**config.mk**
```make
export PLATFORM = asap7
export DESIGN_NAME = axi4_lite_ctrl_slave
export DESIGN_NICKNAME = d
export VERILOG_FILES = /design/src/rtl/axi4_lite_ctrl_slave.sv
export SDC_FILE = /design/constraint.sdc
export NUM_CORES = 1
export LEC_CHECK = 0
export BUFFER_PORTS_ARGS = -buffer_cell BUFx2_ASAP7_75t_R
export CAP_MARGIN = 20
export CORE_UTILIZATION = 25
export CORNER = BC
export CTS_CLUSTER_SIZE = 14
export DETAILED_ROUTE_END_ITERATION = 6
export GPL_TIMING_DRIVEN = 0
export PLACE_DENSITY = 0.47
export SYNTH_ARGS = -nofsm -noshare
export SYNTH_HDL_FRONTEND = slang
export SYNTH_SLANG_ARGS = --single-unit
export TNS_END_PERCENT = 30
```
**constraint.sdc**
```tcl
# times in ps, capacitances in fF
create_clock -name ACLK -period 170 [get_ports ACLK]
set_input_delay 25.5 -clock ACLK [delete_from_list [all_inputs] [get_ports ACLK]]
set_output_delay 25.5 -clock ACLK [all_outputs]
set_load 0.5 [all_outputs]
```
**src/rtl/axi4_lite_ctrl_slave.sv**
```systemverilog
// AXI4-Lite control slave: bridges AXI4-Lite writes/reads onto a 4-word
// register file and sequences a one-shot datapath operation from the
// control register.
//
// Ports
//   ACLK, ARSTn              clock, asynchronous active-low reset
//   AW*/W*/B*                AXI4-Lite write address/data/response channels
//   AR*/R*                   AXI4-Lite read address/data channels
//   o_en_amba_write          one-cycle register-file write strobe
//   o_addr_wc/o_data_wc/o_strb  register-file write address/data/strobe
//   o_addr_rc, i_data_rc     register-file read address / combinational data
//   i_start, i_op            control register bit0 / bit1
//   o_is_busy, o_op          operation in flight / latched op select
//   o_en_ctrl_write          result-write strobe
//   o_rst_start              clear-start pulse back to the control register
//
// Build option
//   AXIL_BUSY_STALL_EN       when defined, AWREADY is held low while busy
module axi4_lite_ctrl_slave #(
  parameter int unsigned ADDR_W = 32,
  parameter int unsigned DATA_W = 32
) (
  input  logic              ACLK,
  input  logic              ARSTn,
  input  logic              AWVALID,
  input  logic [ADDR_W-1:0] AWADDR,
  input  logic [2:0]        AWPROT,
  output logic              AWREADY,
  input  logic              WVALID,
  input  logic [DATA_W-1:0] WDATA,
  input  logic [3:0]        WSTRB,
  output logic              WREADY,
  output logic              BVALID,
  output logic [1:0]        BRESP,
  input  logic              BREADY,
  input  logic              ARVALID,
  input  logic [ADDR_W-1:0] ARADDR,
  input  logic [2:0]        ARPROT,
  output logic              ARREADY,
  output logic              RVALID,
  output logic [DATA_W-1:0] RDATA,
  output logic [1:0]        RRESP,
  input  logic              RREADY,
  output logic              o_en_amba_write,
  output logic [ADDR_W-1:0] o_addr_wc,
  output logic [DATA_W-1:0] o_data_wc,
  output logic [3:0]        o_strb,
  output logic [ADDR_W-1:0] o_addr_rc,
  input  logic [DATA_W-1:0] i_data_rc,
  input  logic              i_start,
  input  logic              i_op,
  output logic              o_is_busy,
  output logic              o_op,
  output logic              o_en_ctrl_write,
  output logic              o_rst_start
);

  localparam int unsigned NUM_REGS = 4;

  localparam logic [1:0] W_IDLE = 2'd0;
  localparam logic [1:0] W_DATA = 2'd1;
  localparam logic [1:0] W_RESP = 2'd2;

  localparam logic [1:0] R_IDLE = 2'd0;
  localparam logic [1:0] R_ADDR = 2'd1;
  localparam logic [1:0] R_RESP = 2'd2;

  localparam logic [1:0] C_IDLE = 2'd0;
  localparam logic [1:0] C_EXEC = 2'd1;
  localparam logic [1:0] C_DONE = 2'd2;

  localparam logic [1:0] RESP_OKAY   = 2'b00;
  localparam logic [1:0] RESP_SLVERR = 2'b10;

  // Protection attributes carry no meaning for this slave.
  logic unused_prot;
  assign unused_prot = ^{AWPROT, ARPROT};

  logic [1:0]        w_state_q, w_state_d;
  logic [ADDR_W-1:0] addr_wc_q, addr_wc_d;
  logic [DATA_W-1:0] data_wc_q, data_wc_d;
  logic [3:0]        strb_q, strb_d;
  logic              bvalid_q, bvalid_d;
  logic [1:0]        bresp_q, bresp_d;
  logic              en_amba_q, en_amba_d;

  logic [1:0]        r_state_q, r_state_d;
  logic [ADDR_W-1:0] addr_rc_q, addr_rc_d;
  logic              rvalid_q, rvalid_d;
  logic [DATA_W-1:0] rdata_q, rdata_d;
  logic [1:0]        rresp_q, rresp_d;

  logic [1:0]        c_state_q, c_state_d;
  logic              busy_q, busy_d;
  logic              op_q, op_d;
  logic              en_ctrl_q, en_ctrl_d;
  logic              rst_start_q, rst_start_d;

  logic              awready_c;
  logic              wr_addr_ok_c;
  logic              rd_addr_ok_c;

  // Ready flags decode registered state only.
`ifdef AXIL_BUSY_STALL_EN
  assign awready_c = (w_state_q == W_IDLE) && !busy_q;
`else
  assign awready_c = (w_state_q == W_IDLE);
`endif

  assign wr_addr_ok_c = (addr_wc_q < ADDR_W'(NUM_REGS));
  assign rd_addr_ok_c = (addr_rc_q < ADDR_W'(NUM_REGS));

  // Write channel: address first, then data, then held response.
  always_comb begin
    w_state_d = w_state_q;
    addr_wc_d = addr_wc_q;
    data_wc_d = data_wc_q;
    strb_d    = strb_q;
    bvalid_d  = bvalid_q;
    bresp_d   = bresp_q;
    en_amba_d = 1'b0;
    case (w_state_q)
      W_IDLE: begin
        if (AWVALID && awready_c) begin
          addr_wc_d = AWADDR;
          w_state_d = W_DATA;
        end
      end
      W_DATA: begin
        if (WVALID) begin
          data_wc_d = WDATA;
          strb_d    = WSTRB;
          bvalid_d  = 1'b1;
          bresp_d   = wr_addr_ok_c ? RESP_OKAY : RESP_SLVERR;
          en_amba_d = wr_addr_ok_c;
          w_state_d = W_RESP;
        end
      end
      W_RESP: begin
        if (BREADY) begin
          bvalid_d  = 1'b0;
          w_state_d = W_IDLE;
        end
      end
      default: w_state_d = W_IDLE;
    endcase
  end

  always_ff @(posedge ACLK or negedge ARSTn) begin
    if (!ARSTn) begin
      w_state_q <= W_IDLE;
      addr_wc_q <= '0;
      data_wc_q <= '0;
      strb_q    <= '0;
      bvalid_q  <= 1'b0;
      bresp_q   <= RESP_OKAY;
      en_amba_q <= 1'b0;
    end else begin
      w_state_q <= w_state_d;
      addr_wc_q <= addr_wc_d;
      data_wc_q <= data_wc_d;
      strb_q    <= strb_d;
      bvalid_q  <= bvalid_d;
      bresp_q   <= bresp_d;
      en_amba_q <= en_amba_d;
    end
  end

  // Read channel: one cycle for the register file to present data.
  always_comb begin
    r_state_d = r_state_q;
    addr_rc_d = addr_rc_q;
    rvalid_d  = rvalid_q;
    rdata_d   = rdata_q;
    rresp_d   = rresp_q;
    case (r_state_q)
      R_IDLE: begin
        if (ARVALID) begin
          addr_rc_d = ARADDR;
          r_state_d = R_ADDR;
        end
      end
      R_ADDR: begin
        rdata_d   = rd_addr_ok_c ? i_data_rc : '0;
        rresp_d   = rd_addr_ok_c ? RESP_OKAY : RESP_SLVERR;
        rvalid_d  = 1'b1;
        r_state_d = R_RESP;
      end
      R_RESP: begin
        if (RREADY) begin
          rvalid_d  = 1'b0;
          r_state_d = R_IDLE;
        end
      end
      default: r_state_d = R_IDLE;
    endcase
  end

  always_ff @(posedge ACLK or negedge ARSTn) begin
    if (!ARSTn) begin
      r_state_q <= R_IDLE;
      addr_rc_q <= '0;
      rvalid_q  <= 1'b0;
      rdata_q   <= '0;
      rresp_q   <= RESP_OKAY;
    end else begin
      r_state_q <= r_state_d;
      addr_rc_q <= addr_rc_d;
      rvalid_q  <= rvalid_d;
      rdata_q   <= rdata_d;
      rresp_q   <= rresp_d;
    end
  end

  // Control sequencer: start -> one exec cycle with strobes -> one done cycle.
  always_comb begin
    c_state_d   = c_state_q;
    op_d        = op_q;
    busy_d      = 1'b0;
    en_ctrl_d   = 1'b0;
    rst_start_d = 1'b0;
    case (c_state_q)
      C_IDLE: begin
        if (i_start) begin
          op_d        = i_op;
          busy_d      = 1'b1;
          en_ctrl_d   = 1'b1;
          rst_start_d = 1'b1;
          c_state_d   = C_EXEC;
        end
      end
      C_EXEC: begin
        busy_d    = 1'b1;
        c_state_d = C_DONE;
      end
      C_DONE: begin
        c_state_d = C_IDLE;
      end
      default: c_state_d = C_IDLE;
    endcase
  end

  always_ff @(posedge ACLK or negedge ARSTn) begin
    if (!ARSTn) begin
      c_state_q   <= C_IDLE;
      op_q        <= 1'b0;
      busy_q      <= 1'b0;
      en_ctrl_q   <= 1'b0;
      rst_start_q <= 1'b0;
    end else begin
      c_state_q   <= c_state_d;
      op_q        <= op_d;
      busy_q      <= busy_d;
      en_ctrl_q   <= en_ctrl_d;
      rst_start_q <= rst_start_d;
    end
  end

  assign AWREADY         = awready_c;
  assign WREADY          = (w_state_q == W_DATA);
  assign BVALID          = bvalid_q;
  assign BRESP           = bresp_q;
  assign ARREADY         = (r_state_q == R_IDLE);
  assign RVALID          = rvalid_q;
  assign RDATA           = rdata_q;
  assign RRESP           = rresp_q;
  assign o_en_amba_write = en_amba_q;
  assign o_addr_wc       = addr_wc_q;
  assign o_data_wc       = data_wc_q;
  assign o_strb          = strb_q;
  assign o_addr_rc       = addr_rc_q;
  assign o_is_busy       = busy_q;
  assign o_op            = op_q;
  assign o_en_ctrl_write = en_ctrl_q;
  assign o_rst_start     = rst_start_q;

endmodule

```
==> run metrics, run 1 <==
hold path cells=5; failing checks=negative setup slack; total power draw=6.26 mW; fin util=43.3%; Sum Neg Setup Slack=-667 ps; commonest cells after routing, fill and taps aside=BUFx2, DFFASRHQNx1, TIEHIx1; die area=460 um^2; nets=1611; maxcap violations=0; status=complete, but fails checks; DIE WIDTH=21.4 um; Final ANT Viol Nets=0; Hold Startpoint=BREADY; instance area after placement=126 um^2; number of diodes=0; Clk Latency, worst-skew pair=64 ps; maximum VDD drop=9.42 mV; distinct cell type count after synthesis=20; most used routing layer=M2; LEAKAGE=80.1 nW; final period utilization=113%; design area=161 um^2; DR pass1 iterations=4; top fanout value on the critical path=10; post-synthesis cell area=94.5 um^2; Max Root-Sink Buffers=2; Min-Delay Endpoint=BVALID; vias=8959; Rows=71; RR Endpoint=RDATA[22]; initial core utilization=25.4%; Final WS setup=-21.5 ps; Num CTS Buffers=17; largest family of logic cells by synthesized area=simple AND/OR/NAND/NOR gates; total power per unit cell area=38900 nW/um^2; Area Growth Syn to Fin=70.2%; GR Util All Layers=7.45%; CTS tree=done; CP Launch Type=flop; GRT overflow=0; number of global-route vias before repair=8599; post-placement cell count=1219; WL final=2.87 mm; I/O pins=293; pre-CTS WS=-21.0 ps; Hold Slack=6.59 ps; Hold Crit Class=in -> reg; Core Region=372 um^2; clk_skew=4.45 ps; M4 usage in global routing=2.96%; per-cell routed wire length=1.77 um; # DRC=0; routability-driven placement congestion ratio=0.538; H-tree levels=4; DR vias/cell=5.53; commonest non-fill, non-tap cell in the layout=BUFx2; Tmin final=191 ps; XOR/XNOR Fraction of Synth Area=0%; Avg Cell Area, Syn=0.146 um^2; Crit Path Category=reg -> reg; largest net degree at the start of global routing=55; Synth warnings=1; Final Instance Count excl. Fillers=1619; Seq/Total Area, Yosys=58.6%; final hold vios=0; post-synthesis simple-gate area fraction=16.2%; RR Startpoint=o_addr_rc[15]; Chip Height=21.4 um; Iteration-0 DRC Markers=81; Gate Count Post-Synth=645; post-synthesis adder-cell area fraction=0%; Slew Viols, Final=0; WP data required=218 ps; Data arrival, critical path=240 ps; CTS clk-pin slew, worst paths=13 ps; f_max=5220 MHz; layout cell share with drive strength beyond 1=55.5%; M3 usage=14.8%; input/output buffers=284; worst reg2reg setup slack=-21 ps; Sink Count=146; unrepaired setup endpoints after global routing=true; Worst setup EP type=flop; compound-gate portion of the synthesized area=15.1%; Reg2Reg Depth=5; post-synthesis register bit count=146; Root Driver=BUFx4; relative slew slack=54.7%; Worst-Margin Slew=145 ps; final setup vio count=36; M2 GRT Util=15.8%; first-pass GRT wire length=4.32 mm; detailed-placement wirelength estimate=2.03 mm
==> critical path, stage by stage (launching register included) <==
cell and delay (ps):
DFFASRHQNx1 45, AND4x1 23, AND5x1 28, AND4x2 38
BUFx6f 20, AO22x2 18
==> layer usage <==
layer,up-vias,share of wire (%),routed length (um)
M1,3503,-,-
M2,4776,37,1060
M3,504,48,1380
M4,176,9.5,271
M5,0,5.3,152
M6,0,0,0
M7,-,0,0
==> layout make-up <==
| cell class | instances | area (um^2) |
|---|---|---|
| fill | 1949 | 211 |
| clock buffer | 27 | 4.99 |
| sequential | 146 | 55.3 |
| inverter | 146 | 6.58 |
| tap | 142 | 4.14 |
| tie | 148 | 6.47 |
| multi-input combinational | 312 | 29.8 |
| timing repair buffer | 654 | 49.1 |
| buffer | 39 | 3.99 |
| clock inverter | 5 | 0.452 |
==> registers in the layout (all words and copies together), names as in the netlist <==
| register | flops |
|---|---|
| RRESP | 1 |
| BVALID | 1 |
| RVALID | 1 |
| c_state_q | 2 |
| o_strb | 4 |
| o_is_busy | 1 |
| BRESP | 1 |
| o_data_wc | 32 |
| w_state_q | 2 |
| o_addr_wc | 32 |
| RDATA | 32 |
| o_op | 1 |
| o_en_amba_write | 1 |
| o_addr_rc | 32 |
| r_state_q | 2 |
| o_rst_start | 1 |
==> synthesized netlist by cell type, drive strengths merged <==
cell	instances	area, um^2
DFFASRHQN	146	55.3
INV	146	6.39
AO21	102	8.92
NOR2	65	5.69
AND2	42	3.67
AND3	39	3.41
BUF	39	3.06
AO22	32	4.62
AND4	10	1.04
AND5	6	0.700
OA21	4	0.408
OR3	4	0.350
AOI21	3	0.350
NAND2	3	0.262
OR2	2	0.175
TIEHI	1	0.0437
TIELO	1	0.0437
==> worst max path at each step <==
stage,startpoint,endpoint,slack [ps]
after floorplan,o_addr_rc[30],RDATA[22],-5
after global placement,ARSTn,o_addr_wc[1],-56
after detailed placement,w_state_q[0],o_data_wc[15],-21
after CTS,r_state_q[1],ARREADY,-23
after global routing,r_state_q[1],ARREADY,-27
final,o_addr_rc[15],RDATA[22],-21
==> cells by family (layout without fill, tap and decap cells) <==
kind of cell           Yosys count  count (layout)
flip-flops                     146             146
buffers and inverters          185             871
AND/OR/NAND/NOR                171             171
other                            2             148
AO/OA/AOI/OAI                  141             141
==> where the power goes <==
| group | switching (mW) | internal [mW] | total [mW] |
|---|---|---|---|
| logic | 1.20 | 1.58 | 2.77 |
| clock network | 0.528 | 0.819 | 1.35 |
| registers | 0.342 | 1.80 | 2.14 |
| total | 2.06 | 4.20 | 6.26 |
==> timing repair <==
action                                  4_1_cts  5_1_grt
hold buffers                                255       91
endpoints found under the hold margin       184       75
pin swaps                                     4        6
endpoints found under the setup margin       89      130
gates cloned                                  1        0
setup buffers                                18        3
gates resized for setup                      52       35
(Power assumes the default switching activity.)
==> inputs of run 2 (changes only) <==
--- a/config.mk
+++ b/config.mk
@@ -5,6 +5,7 @@
 export SDC_FILE = /design/constraint.sdc
 export NUM_CORES = 1
 export LEC_CHECK = 0
+export ABC_AREA = 1
 export BUFFER_PORTS_ARGS = -buffer_cell BUFx2_ASAP7_75t_R
 export CAP_MARGIN = 20
 export CORE_UTILIZATION = 25
==> run metrics, run 2 <==
Num CTS Buffers=17 (unchanged); net switching power figure=2.81 mW (+36%); Hold Slack=5.03 ps (-1.55 ps); relative slew slack=65.4% (+11 points); # DRC=0 (unchanged); commonest non-fill, non-tap cell in the layout=BUFx2; Hold Crit Class=in -> reg; Levels on crit path=3 (-2); top-count cell post-synth=DFFASRHQNx1; Final WS setup=-7.72 ps (+13.8 ps); most used routing layer=M2; ranking of synthesized cells by area=DFFASRHQNx1, AO21x1, NOR2x1, INVx1, NAND2x1; hold path cells=5 (unchanged); layout cell share with drive strength beyond 1=53.1% (-2.3 points); per-cell routed wire length=1.74 um (-1.5%); largest net degree at the start of global routing=48 (-13%); number of global-route vias before repair=9058 (+5.3%); ys flop type=DFFASRHQNx1; Yosys top cell area share=53.0% (-5.6 points); Tmin final=178 ps (-13.8 ps); worst path cell trace=BUFx3, AND2x4, BUFx6f; Clk Latency, worst-skew pair=66 ps (+2 ps); Crit Path Category=reg -> out; Data arrival, critical path=152 ps (-88 ps); Max Root-Sink Buffers=2 (unchanged); post-synthesis cell area=104 um^2 (+11%); maxcap violations=0 (unchanged); Rows=75 (+5.6%); M2 GRT Util=15.4% (-0.41 points); f_max=5630 MHz (+7.8%); post-synthesis register bit count=146 (unchanged); nets=1761 (+9.3%); initial core utilization=25.3% (-0.15 points); ys async rst share=100% (unchanged); Worst-Margin Slew=111 ps (-34.5 ps); GR Util All Layers=7.22% (-0.23 points); M4 usage in global routing=3.19% (+0.23 points); RR Endpoint=RDATA[12]; worst reg2reg setup slack=-2 ps (+19 ps); WP data required=145 ps (-74 ps); I/O pins=293 (unchanged); M3 usage=14.0% (-0.74 points); Reg power frac=31.8% (-2.4 points); Logic pwr share=52.3% (+8.1 points); DIE WIDTH=22.4 um (+4.7%); clock share of power=15.8% (-5.7 points); internal power=4.99 mW (+19%); final period utilization=105% (-8.1 points); DR vias/cell=5.43 (-1.8%); largest area contributor in the netlist=DFFASRHQNx1; Worst setup EP type=output pin; final setup vio count=16 (-56%); top cells by count, synth=DFFASRHQNx1, INVx1, AO21x1, NOR2x1, NAND2x1; Seq/Total Area, Yosys=53.0% (-5.6 points); commonest cells after routing, fill and taps aside=BUFx2, DFFASRHQNx1, TIEHIx1; sw frac=36.0% (+3.0 points); Hold Startpoint=RREADY; vias=9655 (+7.8%); final hold vios=0 (unchanged); crit-path leading delay family=flip-flops; Slowest-stage cell, CP=DFFASRHQNx1; detailed-placement wirelength estimate=2.20 mm (+8.5%); unrepaired setup endpoints after global routing=true; clk_skew=4.55 ps (+0.102 ps); Reg2Reg Depth=9 (+4); Final ANT Viol Nets=0 (unchanged); Sum Neg Setup Slack=-29.9 ps (+637 ps); number of diodes=0 (unchanged); LEAKAGE=92.8 nW (+16%); Synth warnings=1 (unchanged); distinct cell type count after synthesis=25 (+25%); die area=504 um^2 (+9.6%); CP Launch Type=flop; WL final=3.10 mm (+8.1%); M2 Wirelength=1.21 mm (+14%); input/output buffers=284 (unchanged); total power per unit cell area=44000 nW/um^2 (+13%); GRT overflow=0 (unchanged); Root Driver=BUFx4; CTS tree=done; Sink Count=146 (unchanged); first-pass GRT wire length=4.58 mm (+6.1%); DR pass1 iterations=4 (unchanged); Gate Count Post-Synth=734 (+14%); routability-driven placement congestion ratio=0.558 (+3.8%); maximum VDD drop=11.8 mV (+25%); Avg Cell Area, Syn=0.142 um^2 (-2.8%); status=complete, but fails checks; Buf/Inv on CP=2 (+1); routed wl M3=1.46 mm (+6.1%); Iteration-0 DRC Markers=123 (+52%); M4 wire length=264 um (-2.6%); CP max stage delay=46 ps (about the same); top fanout value on the critical path=2 (-8); Min-Delay Endpoint=r_state_q[1]; Slew Viols, Final=0 (unchanged); RR Startpoint=o_addr_rc[26]; failing checks=negative setup slack; Core Region=413 um^2 (+11%); Chip Height=22.4 um (+4.7%); H-tree levels=4 (unchanged); CTS clk-pin slew, worst paths=13 ps (about the same); Area Growth Syn to Fin=69.7%
[run 2: cell count changes in the layout (fill, tap and decap cells not counted), sizes merged, moves of 8 or more]
cell   change
NAND2     +73
BUF       +55
AND2      -34
AO22      -32
AOI21     +31
OA21      +28
NOR2      +24
INV       +10
AND4       -8
[run 2: worst max-delay path by stage]
stage	from	endpoint	slack [ps]
2_1_floorplan	o_addr_rc[14]	RDATA[10]	17
3_3_place_gp	ARSTn	o_addr_rc[8]	-58
3_5_place_dp	r_state_q[1]	RDATA[25]	0.6
4_1_cts	w_state_q[1]	WREADY	-18
5_1_grt	w_state_q[1]	AWREADY	-16
6_report	w_state_q[1]	AWREADY	-8
[run 2: worst reg2reg max path: stages (launching register included)]
cell and delay [ps]:
DFFASRHQNx1 45, BUFx3 19, NAND2x2 11, NOR2x2 10, NAND2x2 11, NOR2x2 11
NAND2x2 17, BUFx6f 18, BUFx6f 18, AOI21x1 8
[run 2: layout make-up]
cell class / instances / area [um^2]
fillers: 2189 / 236
repair buffers: 718 / 55.9
flip-flops and latches: 146 / 55.3
multi-input cells: 396 / 38.4
inverters: 148 / 6.56
tie cells: 148 / 6.47
plain buffers: 39 / 5.16
well taps: 150 / 4.37
clock buffers: 18 / 3.60
clock inverters: 14 / 1.47
[run 2: cells by family (layout without fill, tap and decap cells)]
family                 Yosys count  after routing  share of synthesized area [%]
buffers and inverters          191            937                           10.5
and+or+nand+nor                221            222                           20.3
other                            2            148                         0.0837
AOI/OAI and AO/OA              174            174                           16.1
DFF                            146            146                           53.0
[run 2: metal layers]
metal / vias to the layer above / part of all wire [%]
M1: 3858 / -
M3: 493 / 47
M2: 5137 / 39
M5: 2 / 5.2
M7: - / 0
M4: 165 / 8.5
M6: 0 / 0
[run 2: repair_timing]
action	in CTS	in global routing
pin swaps	1	10
gates resized for setup	51	64
setup buffers	30	46
endpoints found under the setup margin	60	155
endpoints found under the hold margin	198	63
cloned	0	8
hold buffers	277	71
[run 2: power groups by stage]
stage	Clock (mW)	Sequential [mW]	Combinational [mW]
after floorplan	0	2.53	2.12
after global placement	0	2.60	3.09
after detailed placement	0	2.60	3.10
after CTS	1.26	2.51	3.71
after global routing	1.31	2.52	4.30
final	1.24	2.48	4.09
[run 2: metrics by stage]
step	cells	area [um^2]	util (%)	setup slack, ps	total power [mW]
floorplan	880	111	-	16.6	4.64
global placement	1314	136	32.9	-58.3	5.69
detailed placement	1317	137	33.1	0.611	5.70
CTS	1655	166	40.3	-17.7	7.48
global route	1777	177	42.9	-15.7	8.13
finish	1777	177	42.9	-7.72	7.81
==> inputs of run 3 (changes only) <==
--- a/config.mk
+++ b/config.mk
@@ -8,12 +8,12 @@
 export ABC_AREA = 1
 export BUFFER_PORTS_ARGS = -buffer_cell BUFx2_ASAP7_75t_R
 export CAP_MARGIN = 20
-export CORE_UTILIZATION = 25
+export CORE_UTILIZATION = 47
 export CORNER = BC
 export CTS_CLUSTER_SIZE = 14
 export DETAILED_ROUTE_END_ITERATION = 6
 export GPL_TIMING_DRIVEN = 0
-export PLACE_DENSITY = 0.47
+export PLACE_DENSITY = 0.77
 export SYNTH_ARGS = -nofsm -noshare
 export SYNTH_HDL_FRONTEND = slang
 export SYNTH_SLANG_ARGS = --single-unit
==> run metrics, run 3 (same netlist as run 2, synthesis figures left out) <==
status=complete, but fails checks; clk_skew=4.85 ps (+0.301 ps); most used routing layer=M3; detailed-placement wirelength estimate=1.89 mm (-14%); M4 usage in global routing=4.26% (+1.1 points); Root Driver=BUFx4; pre-CTS WS=4.74 ps (+4.13 ps); nets=1707 (-3.1%); Hold Slack=1.34 ps (-3.70 ps); layout cell share with drive strength beyond 1=51.5% (-1.6 points); DR vias/cell=6.09 (+12%); largest net degree at the start of global routing=61 (+27%); Reg2Reg Depth=7 (-2); total power per unit cell area=45100 nW/um^2 (+2.5%); Core Region=217 um^2 (-48%); unrepaired setup endpoints after global routing=true; WP data required=145 ps (about the same); failing checks=negative setup slack; Sink Count=146 (unchanged); Final Instance Count excl. Fillers=1681 (-5.4%); CP Launch Type=flop; WL final=3.26 mm (+5.2%); instance area after placement=135 um^2 (-1.1%); Chip Height=16.9 um (-25%); Final ANT Viol Nets=0 (unchanged); Data arrival, critical path=152 ps (about the same); Iteration-0 DRC Markers=169 (+37%); Clk Latency, worst-skew pair=63 ps (-3 ps); Tmin final=177 ps (-0.684 ps); Worst setup EP type=output pin; H-tree levels=4 (unchanged); DR pass1 iterations=4 (unchanged); hold path cells=4 (-1); final period utilization=104% (-0.40 points); Rows=54 (-28%); relative slew slack=51.5% (-14 points); design area=172 um^2 (-3.0%); vias=10200 (+6.0%); CTS clk-pin slew, worst paths=13 ps (about the same); first-pass GRT wire length=4.45 mm (-2.8%); number of diodes=0 (unchanged); top fanout value on the critical path=2 (unchanged); RR Endpoint=o_addr_wc[3]; RR Startpoint=w_state_q[1]; GRT overflow=0 (unchanged); worst reg2reg setup slack=-2 ps (about the same); final hold vios=0 (unchanged); per-cell routed wire length=1.94 um (+11%); initial core utilization=48.2% (+23 points); Final WS setup=-7.04 ps (+0.684 ps); # DRC=0 (unchanged); I/O pins=293 (unchanged); f_max=5650 MHz (+0.39%); Num CTS Buffers=17 (unchanged); commonest non-fill, non-tap cell in the layout=BUFx2; number of global-route vias before repair=9305 (+2.7%); die area=286 um^2 (-43%); M2 GRT Util=24.6% (+9.2 points); Area Growth Syn to Fin=64.7%; M3 usage=25.3% (+11 points); maxcap violations=0 (unchanged); input/output buffers=284 (unchanged); Worst-Margin Slew=155 ps (+44.7 ps); Hold Crit Class=in -> reg; CTS tree=done; LEAKAGE=88.2 nW (-5.0%); post-placement cell count=1274 (-3.3%); Max Root-Sink Buffers=2 (unchanged); routability-driven placement congestion ratio=0.568 (+1.8%); Slew Viols, Final=0 (unchanged); Crit Path Category=reg -> out; total power draw=7.76 mW (-0.57%); Hold Startpoint=ARADDR[16]; final setup vio count=18 (+2); maximum VDD drop=15.2 mV (+29%); Min-Delay Endpoint=o_addr_rc[16]; GR Util All Layers=12.1% (+4.9 points); commonest cells after routing, fill and taps aside=BUFx2, DFFASRHQNx1, TIEHIx1; DIE WIDTH=16.9 um (-25%)
[run 3: cell count changes in the layout (fill, tap and decap cells not counted), moves of 4 or more]
cell | before | now
BUFx12f | 7 | 11
INVx3 | 6 | 0
BUFx3 | 134 | 79
BUFx6f | 22 | 8
BUFx2 | 585 | 597
[run 3: final cells by class]
class / instances / area (um^2)
buffer: 41 / 5.42
multi-input combinational: 395 / 38.3
inverter: 148 / 6.56
clock inverter: 10 / 1.84
tap: 108 / 3.15
timing repair buffer: 663 / 50.5
sequential: 146 / 55.3
tie: 148 / 6.47
clock buffer: 22 / 4.48
fill: 823 / 44.5
[run 3: timing repair]
item                                    4_1_cts  5_1_grt
resized for setup                            29       47
pin swaps                                     2        6
setup buffers                                 9       33
endpoints found under the hold margin       183       66
endpoints found under the setup margin       16      131
gates cloned                                  0        5
hold buffers                                264       66
[run 3: worst max-delay path, cell delays in order (launching register included)]
cell and delay [ps]:
DFFASRHQNx1 46, BUFx3 19, AND2x4 13, BUFx3 11
[run 3: worst max-delay path by stage]
stage	start	endpoint	slack (ps)	cells after the start
4_1_cts	w_state_q[1]	WREADY	-26	5
3_5_place_dp	r_state_q[1]	RDATA[6]	5	5
5_1_grt	w_state_q[1]	AWREADY	-11	3
3_3_place_gp	ARSTn	o_op	-45	1
6_report	w_state_q[1]	AWREADY	-7	3
2_1_floorplan	o_addr_rc[14]	RDATA[10]	17	7
[run 3: power by group]
group | internal [mW] | leakage [nW] | switching, mW
Combinational | 2.10 | 66.6 | 1.76
Sequential | 2.02 | 16.5 | 0.516
Clock | 0.782 | 5.07 | 0.576
[run 3: routing by layer]
layer | part of all wire [%] | up-vias | routed length (um)
M1 | - | 3749 | -
M2 | 30 | 5296 | 965
M3 | 52 | 951 | 1700
M4 | 12 | 228 | 388
M5 | 6.0 | 6 | 197
M6 | 0 | 6 | 0
M7 | 0.28 | - | 9
[run 3: stage by stage]
step / TNS (ps) / util, %
after global placement: -4829 / 62.2
after floorplan: 0 / -
after global routing: -315 / 79.5
after detailed placement: 0 / 62.5
after CTS: -81.1 / 75.1
final: -35.3 / 79.5
